File: config.mk
export PLATFORM = ihp-sg13g2
export DESIGN_NAME = mem_lsu_flat
export DESIGN_NICKNAME = d
export VERILOG_FILES = /design/src/rtl/lsu_pkg.sv /design/src/rtl/mem_lsu_if.sv /design/src/rtl/lsu_align.sv /design/src/rtl/mem_lsu.sv /design/src/flat_wrapper.sv
export SDC_FILE = /design/constraint.sdc
export NUM_CORES = 1
export LEC_CHECK = 0
export BUFFER_PORTS_ARGS = -buffer_cell sg13g2_buf_1
export CAP_MARGIN = 20
export CORE_ASPECT_RATIO = 1.25
export CORE_MARGIN = 35
export CORE_UTILIZATION = 35
export DETAILED_ROUTE_END_ITERATION = 6
export PLACE_DENSITY = 0.56
export RECOVER_POWER = 50
export SYNTH_ARGS = -nofsm -noshare
export SYNTH_HDL_FRONTEND = slang
export SYNTH_SLANG_ARGS = --single-unit
File: constraint.sdc
create_clock -name clk -period 3.05 [get_ports clk]
set_clock_uncertainty 0.2 [all_clocks]
set_input_delay 0.61 -clock clk [delete_from_list [all_inputs] [get_ports clk]]
set_output_delay 0.61 -clock clk [all_outputs]
set_load 0.02 [all_outputs]
File: src/rtl/lsu_pkg.sv
// Shared types for the load/store unit: access size codes, FSM states and
// the byte-lane base mask for each size.
package lsu_pkg;
  localparam int XLEN = 64;

  typedef enum logic [1:0] {
    SZ_B = 2'd0,
    SZ_H = 2'd1,
    SZ_W = 2'd2,
    SZ_D = 2'd3
  } size_e;

  typedef enum logic [1:0] {
    IDLE   = 2'd0,
    ACCESS = 2'd1,
    RESP   = 2'd2
  } state_e;

  function automatic logic [7:0] size_to_mask(input size_e size);
    case (size)
      SZ_B:    return 8'h01;
      SZ_H:    return 8'h03;
      SZ_W:    return 8'h0F;
      default: return 8'hFF;
    endcase
  endfunction
endpackage

File: src/rtl/mem_lsu_if.sv
// Request/response handshake plus the simulation memory port of the LSU.
// slave = the LSU itself, master = execute/writeback/memory environment.
interface mem_lsu_if;
  logic                     req_valid;
  logic                     req_ready;
  logic                     req_is_store;
  logic [1:0]               req_size;
  logic                     req_unsigned;
  logic [lsu_pkg::XLEN-1:0] req_addr;
  logic [lsu_pkg::XLEN-1:0] req_wdata;
  logic [4:0]               req_rd;

  logic                     resp_valid;
  logic                     resp_ready;
  logic [lsu_pkg::XLEN-1:0] resp_rdata;
  logic [4:0]               resp_rd;
  logic                     resp_misalign;

  logic                     men;
  logic                     mwen;
  logic [lsu_pkg::XLEN-1:0] raddr;
  logic [lsu_pkg::XLEN-1:0] rdata;
  logic [lsu_pkg::XLEN-1:0] waddr;
  logic [lsu_pkg::XLEN-1:0] wdata;
  logic [7:0]               wmask;

  modport slave (
    input  req_valid, req_is_store, req_size, req_unsigned, req_addr, req_wdata, req_rd,
    output req_ready,
    output resp_valid, resp_rdata, resp_rd, resp_misalign,
    input  resp_ready,
    output men, mwen, raddr, waddr, wdata, wmask,
    input  rdata
  );

  modport master (
    output req_valid, req_is_store, req_size, req_unsigned, req_addr, req_wdata, req_rd,
    input  req_ready,
    input  resp_valid, resp_rdata, resp_rd, resp_misalign,
    output resp_ready,
    input  men, mwen, raddr, waddr, wdata, wmask,
    output rdata
  );
endinterface

File: src/rtl/lsu_align.sv
// Combinational lane logic: misalignment check, store mask/data shift and
// load extract with sign or zero extension.
module lsu_align
  import lsu_pkg::*;
(
  input  size_e            size,
  input  logic [2:0]       off,
  input  logic             uns,
  input  logic [XLEN-1:0]  st_data,
  input  logic [XLEN-1:0]  ld_word,
  output logic             misalign,
  output logic [7:0]       wmask,
  output logic [XLEN-1:0]  wdata,
  output logic [XLEN-1:0]  ld_data
);
  logic [5:0]      sh_amt;
  logic [XLEN-1:0] ld_sh;

  function automatic logic [XLEN-1:0] extend(input size_e sz, input logic u,
                                             input logic [XLEN-1:0] d);
    logic signed [7:0]  b_s;
    logic signed [15:0] h_s;
    logic signed [31:0] w_s;
    b_s = d[7:0];
    h_s = d[15:0];
    w_s = d[31:0];
    case (sz)
      SZ_B:    if (u) return XLEN'(d[7:0]);  else return XLEN'(b_s);
      SZ_H:    if (u) return XLEN'(d[15:0]); else return XLEN'(h_s);
      SZ_W:    if (u) return XLEN'(d[31:0]); else return XLEN'(w_s);
      default: return d;
    endcase
  endfunction

  always_comb begin
    misalign = 1'b0;
    case (size)
      SZ_H:    misalign = off[0];
      SZ_W:    misalign = |off[1:0];
      SZ_D:    misalign = |off;
      default: misalign = 1'b0;
    endcase
  end

  assign sh_amt  = {off, 3'b000};
  assign wmask   = size_to_mask(size) << off;
  assign wdata   = st_data << sh_amt;
  assign ld_sh   = ld_word >> sh_amt;
  assign ld_data = extend(size, uns, ld_sh);
endmodule

File: src/rtl/mem_lsu.sv
// Load/store unit: accepts one request, drives the memory port for a single
// registered cycle, then holds the response until writeback takes it.
module mem_lsu
  import lsu_pkg::*;
(
  input  logic      clk,
  input  logic      rst_n,
  mem_lsu_if.slave  bus
);
  state_e          state_q, state_nx;
  logic            accept;
  logic            st_q, uns_q;
  size_e           size_q;
  logic [2:0]      off_q;

  size_e           al_size;
  logic [2:0]      al_off;
  logic            al_uns;
  logic            al_misalign;
  logic [7:0]      al_wmask;
  logic [XLEN-1:0] al_wdata, al_ld;

  // In IDLE the aligner looks at the incoming request; afterwards at the latched one.
  assign al_size = (state_q == IDLE) ? size_e'(bus.req_size) : size_q;
  assign al_off  = (state_q == IDLE) ? bus.req_addr[2:0]     : off_q;
  assign al_uns  = (state_q == IDLE) ? bus.req_unsigned      : uns_q;

  lsu_align u_align (
    .size     (al_size),
    .off      (al_off),
    .uns      (al_uns),
    .st_data  (bus.req_wdata),
    .ld_word  (bus.rdata),
    .misalign (al_misalign),
    .wmask    (al_wmask),
    .wdata    (al_wdata),
    .ld_data  (al_ld)
  );

  always_ff @(posedge clk or negedge rst_n) begin
    if (!rst_n) state_q <= IDLE;
    else        state_q <= state_nx;
  end

  always_comb begin
    state_nx      = state_q;
    accept        = 1'b0;
    bus.req_ready = 1'b0;
    case (state_q)
      IDLE: begin
        bus.req_ready = 1'b1;
        if (bus.req_valid) begin
          accept   = 1'b1;
          state_nx = al_misalign ? RESP : ACCESS;
        end
      end
      ACCESS:  state_nx = RESP;
      RESP:    if (bus.resp_ready) state_nx = IDLE;
      default: state_nx = IDLE;
    endcase
  end

  // Memory-port outputs come straight from flops so the port never sees glitches.
  always_ff @(posedge clk or negedge rst_n) begin
    if (!rst_n) begin
      st_q              <= 1'b0;
      uns_q             <= 1'b0;
      size_q            <= SZ_B;
      off_q             <= 3'd0;
      bus.men           <= 1'b0;
      bus.mwen          <= 1'b0;
      bus.raddr         <= '0;
      bus.waddr         <= '0;
      bus.wdata         <= '0;
      bus.wmask         <= 8'h00;
      bus.resp_valid    <= 1'b0;
      bus.resp_rdata    <= '0;
      bus.resp_rd       <= 5'd0;
      bus.resp_misalign <= 1'b0;
    end else begin
      bus.men        <= accept && !al_misalign;
      bus.mwen       <= accept && !al_misalign && bus.req_is_store;
      bus.resp_valid <= (state_nx == RESP);
      if (accept) begin
        st_q              <= bus.req_is_store;
        uns_q             <= bus.req_unsigned;
        size_q            <= size_e'(bus.req_size);
        off_q             <= bus.req_addr[2:0];
        bus.resp_rd       <= bus.req_rd;
        bus.resp_misalign <= al_misalign;
        bus.resp_rdata    <= '0;
        if (!al_misalign) begin
          bus.raddr <= {bus.req_addr[XLEN-1:3], 3'b000};
          bus.waddr <= {bus.req_addr[XLEN-1:3], 3'b000};
          bus.wdata <= al_wdata;
          bus.wmask <= al_wmask;
        end
      end
      if (state_q == ACCESS && !st_q) bus.resp_rdata <= al_ld;
    end
  end
endmodule
File: src/flat_wrapper.sv
// flat-port wrapper written by rule: the top's interface ports become plain ports
module mem_lsu_flat import lsu_pkg::*;
  (clk, rst_n, bus_req_valid, bus_req_is_store, bus_req_size, bus_req_unsigned, bus_req_addr, bus_req_wdata, bus_req_rd, bus_req_ready, bus_resp_valid, bus_resp_rdata, bus_resp_rd, bus_resp_misalign, bus_resp_ready, bus_men, bus_mwen, bus_raddr, bus_waddr, bus_wdata, bus_wmask, bus_rdata);
  mem_lsu_if bus_i ();
  input  logic clk;
  input  logic rst_n;
  input wire logic [$bits(bus_i.req_valid)-1:0] bus_req_valid;
  input wire logic [$bits(bus_i.req_is_store)-1:0] bus_req_is_store;
  input wire logic [$bits(bus_i.req_size)-1:0] bus_req_size;
  input wire logic [$bits(bus_i.req_unsigned)-1:0] bus_req_unsigned;
  input wire logic [$bits(bus_i.req_addr)-1:0] bus_req_addr;
  input wire logic [$bits(bus_i.req_wdata)-1:0] bus_req_wdata;
  input wire logic [$bits(bus_i.req_rd)-1:0] bus_req_rd;
  output wire logic [$bits(bus_i.req_ready)-1:0] bus_req_ready;
  output wire logic [$bits(bus_i.resp_valid)-1:0] bus_resp_valid;
  output wire logic [$bits(bus_i.resp_rdata)-1:0] bus_resp_rdata;
  output wire logic [$bits(bus_i.resp_rd)-1:0] bus_resp_rd;
  output wire logic [$bits(bus_i.resp_misalign)-1:0] bus_resp_misalign;
  input wire logic [$bits(bus_i.resp_ready)-1:0] bus_resp_ready;
  output wire logic [$bits(bus_i.men)-1:0] bus_men;
  output wire logic [$bits(bus_i.mwen)-1:0] bus_mwen;
  output wire logic [$bits(bus_i.raddr)-1:0] bus_raddr;
  output wire logic [$bits(bus_i.waddr)-1:0] bus_waddr;
  output wire logic [$bits(bus_i.wdata)-1:0] bus_wdata;
  output wire logic [$bits(bus_i.wmask)-1:0] bus_wmask;
  input wire logic [$bits(bus_i.rdata)-1:0] bus_rdata;
  assign bus_i.req_valid = bus_req_valid;
  assign bus_i.req_is_store = bus_req_is_store;
  assign bus_i.req_size = bus_req_size;
  assign bus_i.req_unsigned = bus_req_unsigned;
  assign bus_i.req_addr = bus_req_addr;
  assign bus_i.req_wdata = bus_req_wdata;
  assign bus_i.req_rd = bus_req_rd;
  assign bus_req_ready = bus_i.req_ready;
  assign bus_resp_valid = bus_i.resp_valid;
  assign bus_resp_rdata = bus_i.resp_rdata;
  assign bus_resp_rd = bus_i.resp_rd;
  assign bus_resp_misalign = bus_i.resp_misalign;
  assign bus_i.resp_ready = bus_resp_ready;
  assign bus_men = bus_i.men;
  assign bus_mwen = bus_i.mwen;
  assign bus_raddr = bus_i.raddr;
  assign bus_waddr = bus_i.waddr;
  assign bus_wdata = bus_i.wdata;
  assign bus_wmask = bus_i.wmask;
  assign bus_i.rdata = bus_rdata;
  mem_lsu u_core (.clk(clk), .rst_n(rst_n), .bus(bus_i));
endmodule
==> results of run 1 <==
==> cells by family after synthesis <==
family          synth area share
other cells             0.000326
buf+inv                   0.0885
compound gates             0.124
flops                      0.469
mux                        0.204
simple gates               0.115
==> layout by cell type (no fill, tap or decap) <==
master / synthesis / routed
mux2_1: 230 / 230
inv_1: 48 / 48
mux2_2: 1 / 1
nand3_1: 19 / 19
o21ai_1: 119 / 119
tielo: 1 / 6
inv_4: 2 / 2
dfrbpq_1: 213 / 213
a22oi_1: 89 / 89
and3_1: 33 / 33
and2_1: 4 / 4
nor2_2: 3 / 3
nor4_1: 3 / 3
mux4_1: 9 / 9
a21o_1: 12 / 12
nor2_1: 54 / 54
nand2_1: 143 / 143
nor3_1: 20 / 20
a21oi_1: 59 / 59
or4_1: 1 / 1
nor3_2: 2 / 2
a221oi_1: 2 / 2
buf_8: 12 / 7
buf_16: 1 / 28
buf_1: 119 / 647
nand2b_1: 16 / 16
buf_2: 29 / 7
or2_1: 3 / 3
nand4_1: 1 / 1
nor2b_1: 3 / 3
==> registers in the layout, indices dropped and copies added (netlist names) <==
| signal | cells |
|---|---|
| u_core.bus.mwen | 1 |
| u_core.bus.resp_misalign | 1 |
| u_core.bus.resp_rd | 5 |
| u_core.bus.resp_rdata | 64 |
| u_core.bus.resp_valid | 1 |
| u_core.bus.waddr | 61 |
| u_core.bus.wdata | 64 |
| u_core.bus.wmask | 8 |
| u_core.off_q | 3 |
| u_core.size_q | 2 |
| u_core.st_q | 1 |
| u_core.state_q | 1 |
| u_core.uns_q | 1 |
==> critical path: cells and delay by family (launching register included) <==
family,cells,cell delay [ns]
buf+inv,4,0.61
simple gates,4,0.97
compound gates,2,0.25
mux,1,0.23
flops,1,0.21
==> where the power goes <==
group          internal (uW)  total [uW]  switching (uW)
Sequential              5510        6000             493
Clock                   1470        2310             839
Combinational           2880        7360            4470
Total                   9860       15700            5810
==> worst paths after layout <==
check	cells past startpoint	end	slack [ns]
setup / recovery	11	u_core.bus.resp_rdata[39]$_DFFE_PN0P_	0.42
hold / removal	2	u_core.bus.resp_rdata[42]$_DFFE_PN0P_	0.08
setup reg to reg	11	u_core.bus.resp_rdata[39]$_DFFE_PN0P_	0.42
hold reg to reg	2	u_core.bus.resp_rdata[42]$_DFFE_PN0P_	0.08
max in group asynchronous	5	u_core.bus.wdata[3]$_DFFE_PN0P_	0.98
min in group asynchronous	2	u_core.bus.resp_rdata[63]$_DFFE_PN0P_	0.69
==> per-layer routing <==
layer / up-vias / GRT usage / wire [microns]
Metal2: 5444 / 0.184 / 31600
Metal3: 208 / 0.195 / 45200
Metal5: - / 0 / 0
Metal1: 5580 / - / -
Metal4: 0 / 0 / 1370
==> through the flow <==
step	util	setup WS, ns	power (uW)	hold slack [ns]	instance area (sq um)
final	0.431	0.420	15700	0.0814	26800
after global routing	0.431	0.241	16500	0.101	26800
after CTS	0.431	0.436	15700	0.0850	26900
after detailed placement	0.409	0.312	13400	0.0764	25400
after global placement	0.409	0.381	13300	0.0712	25400
after floorplan	-	0.994	11100	0.0626	22300
==> final cells by class <==
| type | instances | share of cell area |
|---|---|---|
| Sequential cell | 213 | 0.389 |
| Clock buffer | 34 | 0.0526 |
| Multi-Input combinational cell | 826 | 0.368 |
| Tie cell | 6 | 0.00162 |
| Inverter | 50 | 0.0106 |
| Timing Repair Buffer | 655 | 0.178 |
==> flow_summary.ini, run 1 <==
[clock_tree]
worstSkewPairLatency_ns = 0.32
clockRootBuffer = buf_8
cts_resized = 0
cts_buffers = 32
cts_sinks = 213
htree_levels = 2
cts_setup_buffers = 0
clk_path_buf_depth = 3
cts_tree = done
hold_buffers = 0
clkTransAtPathRegs_ns = 0.03

[detailed_routing]
drc_errors = 0
via_per_inst = 6.30
antenna_left = 0
drt_iter0_markers = 635
firstDrtPassIters = 5
vias = 11200
wl_per_cell_microns = 43.8
drt-total-wl_mm = 78.2

[timing]
period_share = 0.862
finalHoldViolCount = 0
max_freq_mhz = 380
rsz0062_at_grt = no
setup_viol = 0
relSlewSlack = 0.786
slew_viol_final = 0
drv_fanout = 0
worstMarginPinSlew_ns = 0.537
fin_tns_setup_ns = 0
fin_crit_ns = 2.63

[worst_setup_path]
cp-startpoint = u_core.state_q[0]$_DFF_PN0_
critPathKind = register to register
crit_fanout = 8
crit_arrival_ns = 2.61
slowest_stage = or4_1
critPathMaxStageDelay_ns = 0.34
path_cells = or2_1 -> inv_4 -> buf_1 -> mux2_1 -> buf_1 -> nor2_1 -> a221oi_1 -> or4_1 -> buf_2 -> and3_1 -> o21ai_1
cpMostUsedCell = buf_1
r2r-start = u_core.state_q[0]$_DFF_PN0_
crit_required_ns = 3.03
start_kind = register
crit_path_end_kind = register

[synthesis]
yosysMostFrequentCell = mux2_1
syn_area_per_cell_sq_um = 17.6
synth_ff_type = dfrbpq_1
synth_common_cells = 230 x mux2_1, 213 x dfrbpq_1, 143 x nand2_1
yosysWarnings = 1
yosysTopAreaCell = dfrbpq_1
synth_seq_cells = 213
yosys.area.top_type_share = 0.469
synthTopCellsByArea = dfrbpq_1 47%, mux2_1 19%, o21ai_1 4.8%, nand2_1 4.7%, a22oi_1 4.3%
yosysUniqueCellTypes = 31
synth_area_sq_um = 22300
syn_inst = 1267
seq_area_frac_synth = 0.469

[layout]
nNetsFinal = 1989
multi_input_area_sq_um = 9860
n_fill_cell = 3807
register_area_sq_um = 10400
syn_to_final_growth_pct = 20.4
drive_above_1_share = 0.0280
num_antenna_cells = 0
final_cell_count_no_fill = 1784

[placed_design]
gp_routability_congestion = 0.671
dp_cells = 1750
io_buffers = 472
dp_hpwl_mm = 67.7

[die]
dieArea_sq_um = 104000
initial_core_util = 0.358
rows = 73
num_io_pins = 479
die_w_microns = 296
core_sq_um = 62300
die_h_microns = 352
num_tap_cells = 0

[pwr]
power_leakage_uw = 2.36
ir_drop_uv = 8820
cellPowerDensity_nw_per_um2 = 584

[global_route]
antenna_found_initial = 0
globalRouteTotalUtil = 0.0953
grt_pass1_wl_mm = 108
first_global_vias = 12000
grt_overflow = 0
grt_max_degree = 9

[hold_path]
worstHoldStart = u_core.bus.resp_rdata[42]$_DFFE_PN0P_
hold_class = register to register

[outcome]
status = finished, final reports clean

[job]
cap_viol_max_count = 0
No activity file was read; power rests on OpenSTA's default activity.
==> run 2: changes to the inputs <==
ABC_AREA = 1   (was default)
CAP_MARGIN = default   (was 20)
==> flow_summary.ini, run 2 <==
[outcome]
status = finished, final reports clean

[timing]
fin_crit_ns = 2.62
fin_tns_setup_ns = 0
slew_viol_final = 0
setup_viol = 0
relSlewSlack = 0.809
rsz0062_at_grt = no
period_share = 0.859
worstMarginPinSlew_ns = 0.479
drv_fanout = 0
finalHoldViolCount = 0
max_freq_mhz = 382

[detailed_routing]
via_per_inst = 6.09
firstDrtPassIters = 4
dr_wl_metal3_mm = 39.6
antenna_left = 0
drt-total-wl_mm = 77.5
top_layer = Metal5
vias = 12700
wl_metal2_mm = 34.8
wl_metal4_mm = 3.03
drt_iter0_markers = 869
drc_errors = 0
wl_per_cell_microns = 37.0

[pwr]
switchingPower_uw = 6790
p_clk_frac = 0.147
power_leakage_uw = 2.39
p_int_uw = 9780
swShare = 0.410
p_seq_frac = 0.361
cellPowerDensity_nw_per_um2 = 604
finalPower_uw = 16600
pwr-share-comb = 0.491
ir_drop_uv = 9960

[placed_design]
gp_routability_congestion = 0.605
dp_cells = 2059
dp_hpwl_mm = 67.4
io_buffers = 472

[die]
dieArea_sq_um = 106000
num_io_pins = 479
die_h_microns = 355
core_sq_um = 63600
die_w_microns = 298
rows = 74
initial_core_util = 0.356
num_tap_cells = 0

[worst_setup_path]
critPathKind = register to register
cp-startpoint = u_core.bus.resp_valid$_DFF_PN0_
critPathMaxStageDelay_ns = 0.30
cp_num_buf_inv = 6
crit_required_ns = 2.99
r2r-start = u_core.bus.resp_valid$_DFF_PN0_
crit_path_end_kind = register
crit_family = buffers and inverters
start_kind = register
crit_arrival_ns = 2.56
path_cells = nor2_1 -> buf_1 -> nor2_1 -> a21oi_2 -> inv_1 -> a21oi_2 -> inv_1 -> o21ai_1 -> nand2_2 -> buf_2 -> buf_2 -> buf_1 -> nor3_1 -> a21o_1
crit_fanout = 8
slowest_stage = nand2_2

[clock_tree]
cts_tree = done
clockRootBuffer = buf_16
cts_sinks = 213
cts_resized = 0
cts_setup_buffers = 0
clkTransAtPathRegs_ns = 0.03
clk_path_buf_depth = 3
htree_levels = 2
worstSkewPairLatency_ns = 0.26
hold_buffers = 0
cts_buffers = 32

[layout]
multi_input_area_sq_um = 9760
final_common_cell = buf_1
final_cell_count_no_fill = 2093
num_antenna_cells = 0
n_fill_cell = 4015
reg.largest.list = u_core.bus.resp_rdata: 64 flops, u_core.bus.wdata: 64 flops, u_core.bus.waddr: 61 flops
syn_to_final_growth_pct = 21.1
nNetsFinal = 2298
mostFrequentLayoutCells = 688 x buf_1, 342 x nand2_1, 238 x o21ai_1
drive_above_1_share = 0.0268
register_area_sq_um = 10400

[global_route]
grt_overflow = 0
first_global_vias = 13100
grt_max_degree = 9
globalRouteTotalUtil = 0.0926
antenna_found_initial = 0
grt_pass1_wl_mm = 108

[synthesis]
syn_inst = 1550
synth_common_cells = 342 x nand2_1, 238 x o21ai_1, 213 x dfrbpq_1
synthTopCellsByArea = dfrbpq_1 46%, nand2_1 11%, o21ai_1 9.5%, mux2_1 7.1%, a21oi_1 3.9%
seq_area_frac_synth = 0.460
yosysWarnings = 1
yosysMostFrequentCell = nand2_1
synth_ff_type = dfrbpq_1
synth_area_sq_um = 22700
yosysUniqueCellTypes = 28
yosys.area.top_type_share = 0.460
syn_area_per_cell_sq_um = 14.6
yosysTopAreaCell = dfrbpq_1
synth_seq_cells = 213

[hold_path]
worstHoldStart = u_core.bus.resp_rdata[37]$_DFFE_PN0P_
hold_class = register to register

[job]
cap_viol_max_count = 0
-- run 2: cell count changes after synthesis, sizes merged, moves of 47 or more --
cell   before  now
o21ai     119  238
nand2     143  346
mux2      231   89
nand3      19   66
a22oi      89   16
inv        50  109
-- run 2: area by class of cell --
type,count,area share
clock buffers,34,0.0554
inverters,109,0.0228
multi-input cells,1035,0.355
flip-flops and latches,213,0.380
tie cells,6,0.00159
repair buffers,696,0.185
-- run 2: kinds of logic (layout without fill, tap and decap cells) --
| kind of cell | count (synthesis) | count (layout) | synth area share |
|---|---|---|---|
| and+or+nand+nor | 555 | 555 | 0.195 |
| AOI/OAI and AO/OA | 391 | 391 | 0.164 |
| buffers and inverters | 301 | 839 | 0.109 |
| DFF | 213 | 213 | 0.460 |
| muxes | 89 | 89 | 0.0712 |
| other | 1 | 6 | 0.000320 |
-- run 2: routing by layer --
| layer | GRT usage | vias to the layer above |
|---|---|---|
| Metal4 | 0.00162 | 8 |
| Metal2 | 0.202 | 5973 |
| Metal5 | 0 | - |
| Metal3 | 0.169 | 403 |
| Metal1 | - | 6352 |
-- run 2: metrics by stage --
step / hold WS [ns] / instance area (sq um) / worst slack (ns) / utilization
floorplan: 0.0692 / 22700 / 1.15 / -
global placement: 0.0767 / 26000 / 0.317 / 0.408
detailed placement: 0.0831 / 26000 / 0.300 / 0.408
CTS: 0.0892 / 27500 / 0.508 / 0.432
global route: 0.0980 / 27500 / 0.181 / 0.431
finish: 0.0872 / 27500 / 0.429 / 0.431
-- run 2: power by group through the flow --
stage	sequential, uW	clock [uW]	combinational [uW]
6_report	5990	2440	8150
5_1_grt	6110	2560	8960
4_1_cts	6020	2460	8150
3_5_place_dp	6040	0	8120
3_3_place_gp	6020	0	8110
2_1_floorplan	6530	0	5010
-- run 2: worst min-delay path, stage by stage, from the launching register on --
cell and delay, ns:
dfrbpq_1 0.17, nand2_1 0.04, nand2_1 0.04
-- run 2: worst paths after layout --
kind	endpoint	slack, ns	cells after the start
hold reg to reg	u_core.bus.resp_rdata[37]$_DFFE_PN0P_	0.09	2
min in group asynchronous	u_core.bus.wdata[0]$_DFFE_PN0P_	0.65	3
max in group asynchronous	u_core.bus.resp_rdata[20]$_DFFE_PN0P_	1.28	5
setup / recovery	u_core.bus.wdata[24]$_DFFE_PN0P_	0.43	14
setup reg to reg	u_core.bus.wdata[24]$_DFFE_PN0P_	0.43	14
hold / removal	u_core.bus.resp_rdata[37]$_DFFE_PN0P_	0.09	2
==> run 3: changes to the inputs <==
CORE_MARGIN = default   (was 35)
CTS_BUF_LIST = sg13g2_buf_4 sg13g2_buf_8   (was default)
==> flow_summary.ini, run 3 (synthesis results as in run 2) <==
[outcome]
status = finished, final reports clean

[pwr]
cellPowerDensity_nw_per_um2 = 579
power_leakage_uw = 2.40
finalPower_uw = 15500
ir_drop_uv = 19800

[die]
dieArea_sq_um = 83900
rows = 74
core_sq_um = 63500
die_w_microns = 263
initial_core_util = 0.357
die_h_microns = 320
num_io_pins = 479
num_tap_cells = 0

[timing]
relSlewSlack = 0.813
slew_viol_final = 0
rsz0062_at_grt = no
finalHoldViolCount = 0
drv_fanout = 0
setup_viol = 0
fin_crit_ns = 2.54
fin_tns_setup_ns = 0
period_share = 0.832
max_freq_mhz = 394
worstMarginPinSlew_ns = 0.469

[detailed_routing]
wl_metal2_mm = 38.2
dr_wl_metal3_mm = 29.6
antenna_left = 0
drt_iter0_markers = 917
firstDrtPassIters = 5
wl_per_cell_microns = 34.0
wl_metal4_mm = 3.35
drc_errors = 0
drt-total-wl_mm = 71.2
via_per_inst = 6.06
vias = 12700

[job]
cap_viol_max_count = 0

[layout]
drive_above_1_share = 0.0277
nNetsFinal = 2297
final_common_cell = buf_1
mostFrequentLayoutCells = 686 x buf_1, 342 x nand2_1, 238 x o21ai_1
syn_to_final_growth_pct = 17.9
num_antenna_cells = 0
reg.largest.list = u_core.bus.resp_rdata: 64 flops, u_core.bus.wdata: 64 flops, u_core.bus.waddr: 61 flops
n_fill_cell = 4095

[worst_setup_path]
r2r-end = u_core.bus.waddr[52]$_DFFE_PN0P_
crit_required_ns = 3.01
r2r-start = u_core.state_q[0]$_DFF_PN0_
crit_fanout = 8
r2r_cells = 13
reg2reg_slack_ns = 0.51
start_kind = register
critPathKind = register to register
crit_arrival_ns = 2.49
crit_path_end_kind = register

[global_route]
antenna_found_initial = 0
grt_overflow = 0
first_global_vias = 12900
grt_pass1_wl_mm = 102
globalRouteTotalUtil = 0.108
grt_max_degree = 9

[clock_tree]
htree_levels = 2
clk_path_buf_depth = 3
cts_resized = 0
cts_tree = done
hold_buffers = 0
clkTransAtPathRegs_ns = 0.03
worstSkewPairLatency_ns = 0.29
cts_setup_buffers = 0
clockRootBuffer = buf_8
cts_sinks = 213
cts_buffers = 32

[placed_design]
gp_routability_congestion = 0.593
io_buffers = 472
dp_hpwl_mm = 61.0

[hold_path]
worstHoldStart = u_core.bus.wdata[2]$_DFFE_PN0P_
hold_class = register to register
holdPathEnd = u_core.bus.wdata[2]$_DFFE_PN0P_
hold_depth = 2
-- run 3: report_power, final --
group	internal (uW)	switching, uW	total, uW
registers	5500	508	6000
logic	2680	5250	7930
clock network	800	733	1530
-- run 3: worst max path at each step --
stage	slack, ns	depth (start not counted)	startpoint	to
floorplan	1.15	11	bus_req_addr[1]	u_core.bus.waddr[15]$_DFFE_PN0P_
global placement	0.45	14	bus_req_addr[1]	u_core.bus.wdata[48]$_DFFE_PN0P_
detailed placement	0.42	11	bus_req_addr[0]	u_core.bus.waddr[52]$_DFFE_PN0P_
CTS	0.48	13	u_core.state_q[0]$_DFF_PN0_	u_core.bus.waddr[52]$_DFFE_PN0P_
global route	0.28	13	u_core.bus.resp_valid$_DFF_PN0_	u_core.bus.waddr[45]$_DFFE_PN0P_
finish	0.51	13	u_core.state_q[0]$_DFF_PN0_	u_core.bus.waddr[52]$_DFFE_PN0P_
-- run 3: stage by stage --
step / util / instances / hold slack (ns) / cell area, sq um / setup WS (ns)
2_1_floorplan: - / 1555 / 0.0692 / 22700 / 1.15
3_3_place_gp: 0.408 / 2057 / 0.0793 / 25900 / 0.455
3_5_place_dp: 0.409 / 2058 / 0.0801 / 25900 / 0.417
4_1_cts: 0.421 / 2093 / 0.0915 / 26700 / 0.477
5_1_grt: 0.421 / 2093 / 0.102 / 26700 / 0.279
6_report: 0.421 / 2093 / 0.0869 / 26700 / 0.511
-- run 3: per-layer routing --
| layer | GRT usage | vias up | share of wire |
|---|---|---|---|
| Metal5 | 0 | - | 0.00037 |
| Metal1 | - | 6359 | - |
| Metal4 | 0.00347 | 10 | 0.047 |
| Metal3 | 0.160 | 417 | 0.42 |
| Metal2 | 0.282 | 5892 | 0.54 |
-- run 3: final cells by class --
| type | count | area, sq um | area share |
|---|---|---|---|
| clock inverters | 2 | 12.7 | 0.000475 |
| repair buffers | 695 | 5070 | 0.190 |
| clock buffers | 33 | 778 | 0.0291 |
| inverters | 109 | 626 | 0.0234 |
| multi-input cells | 1035 | 9760 | 0.365 |
| tie cells | 6 | 43.5 | 0.00163 |
| flip-flops and latches | 213 | 10400 | 0.391 |
-- run 3: critical path, stage by stage (launching register included) --
cell	delay [ns]
dfrbpq_1	0.22
nor2_2	0.19
buf_2	0.17
nor2_1	0.06
a21oi_2	0.14
inv_1	0.16
a21oi_2	0.10
inv_1	0.08
o21ai_1	0.09
nand2_2	0.26
buf_1	0.22
buf_1	0.14
buf_1	0.20
mux2_1	0.18
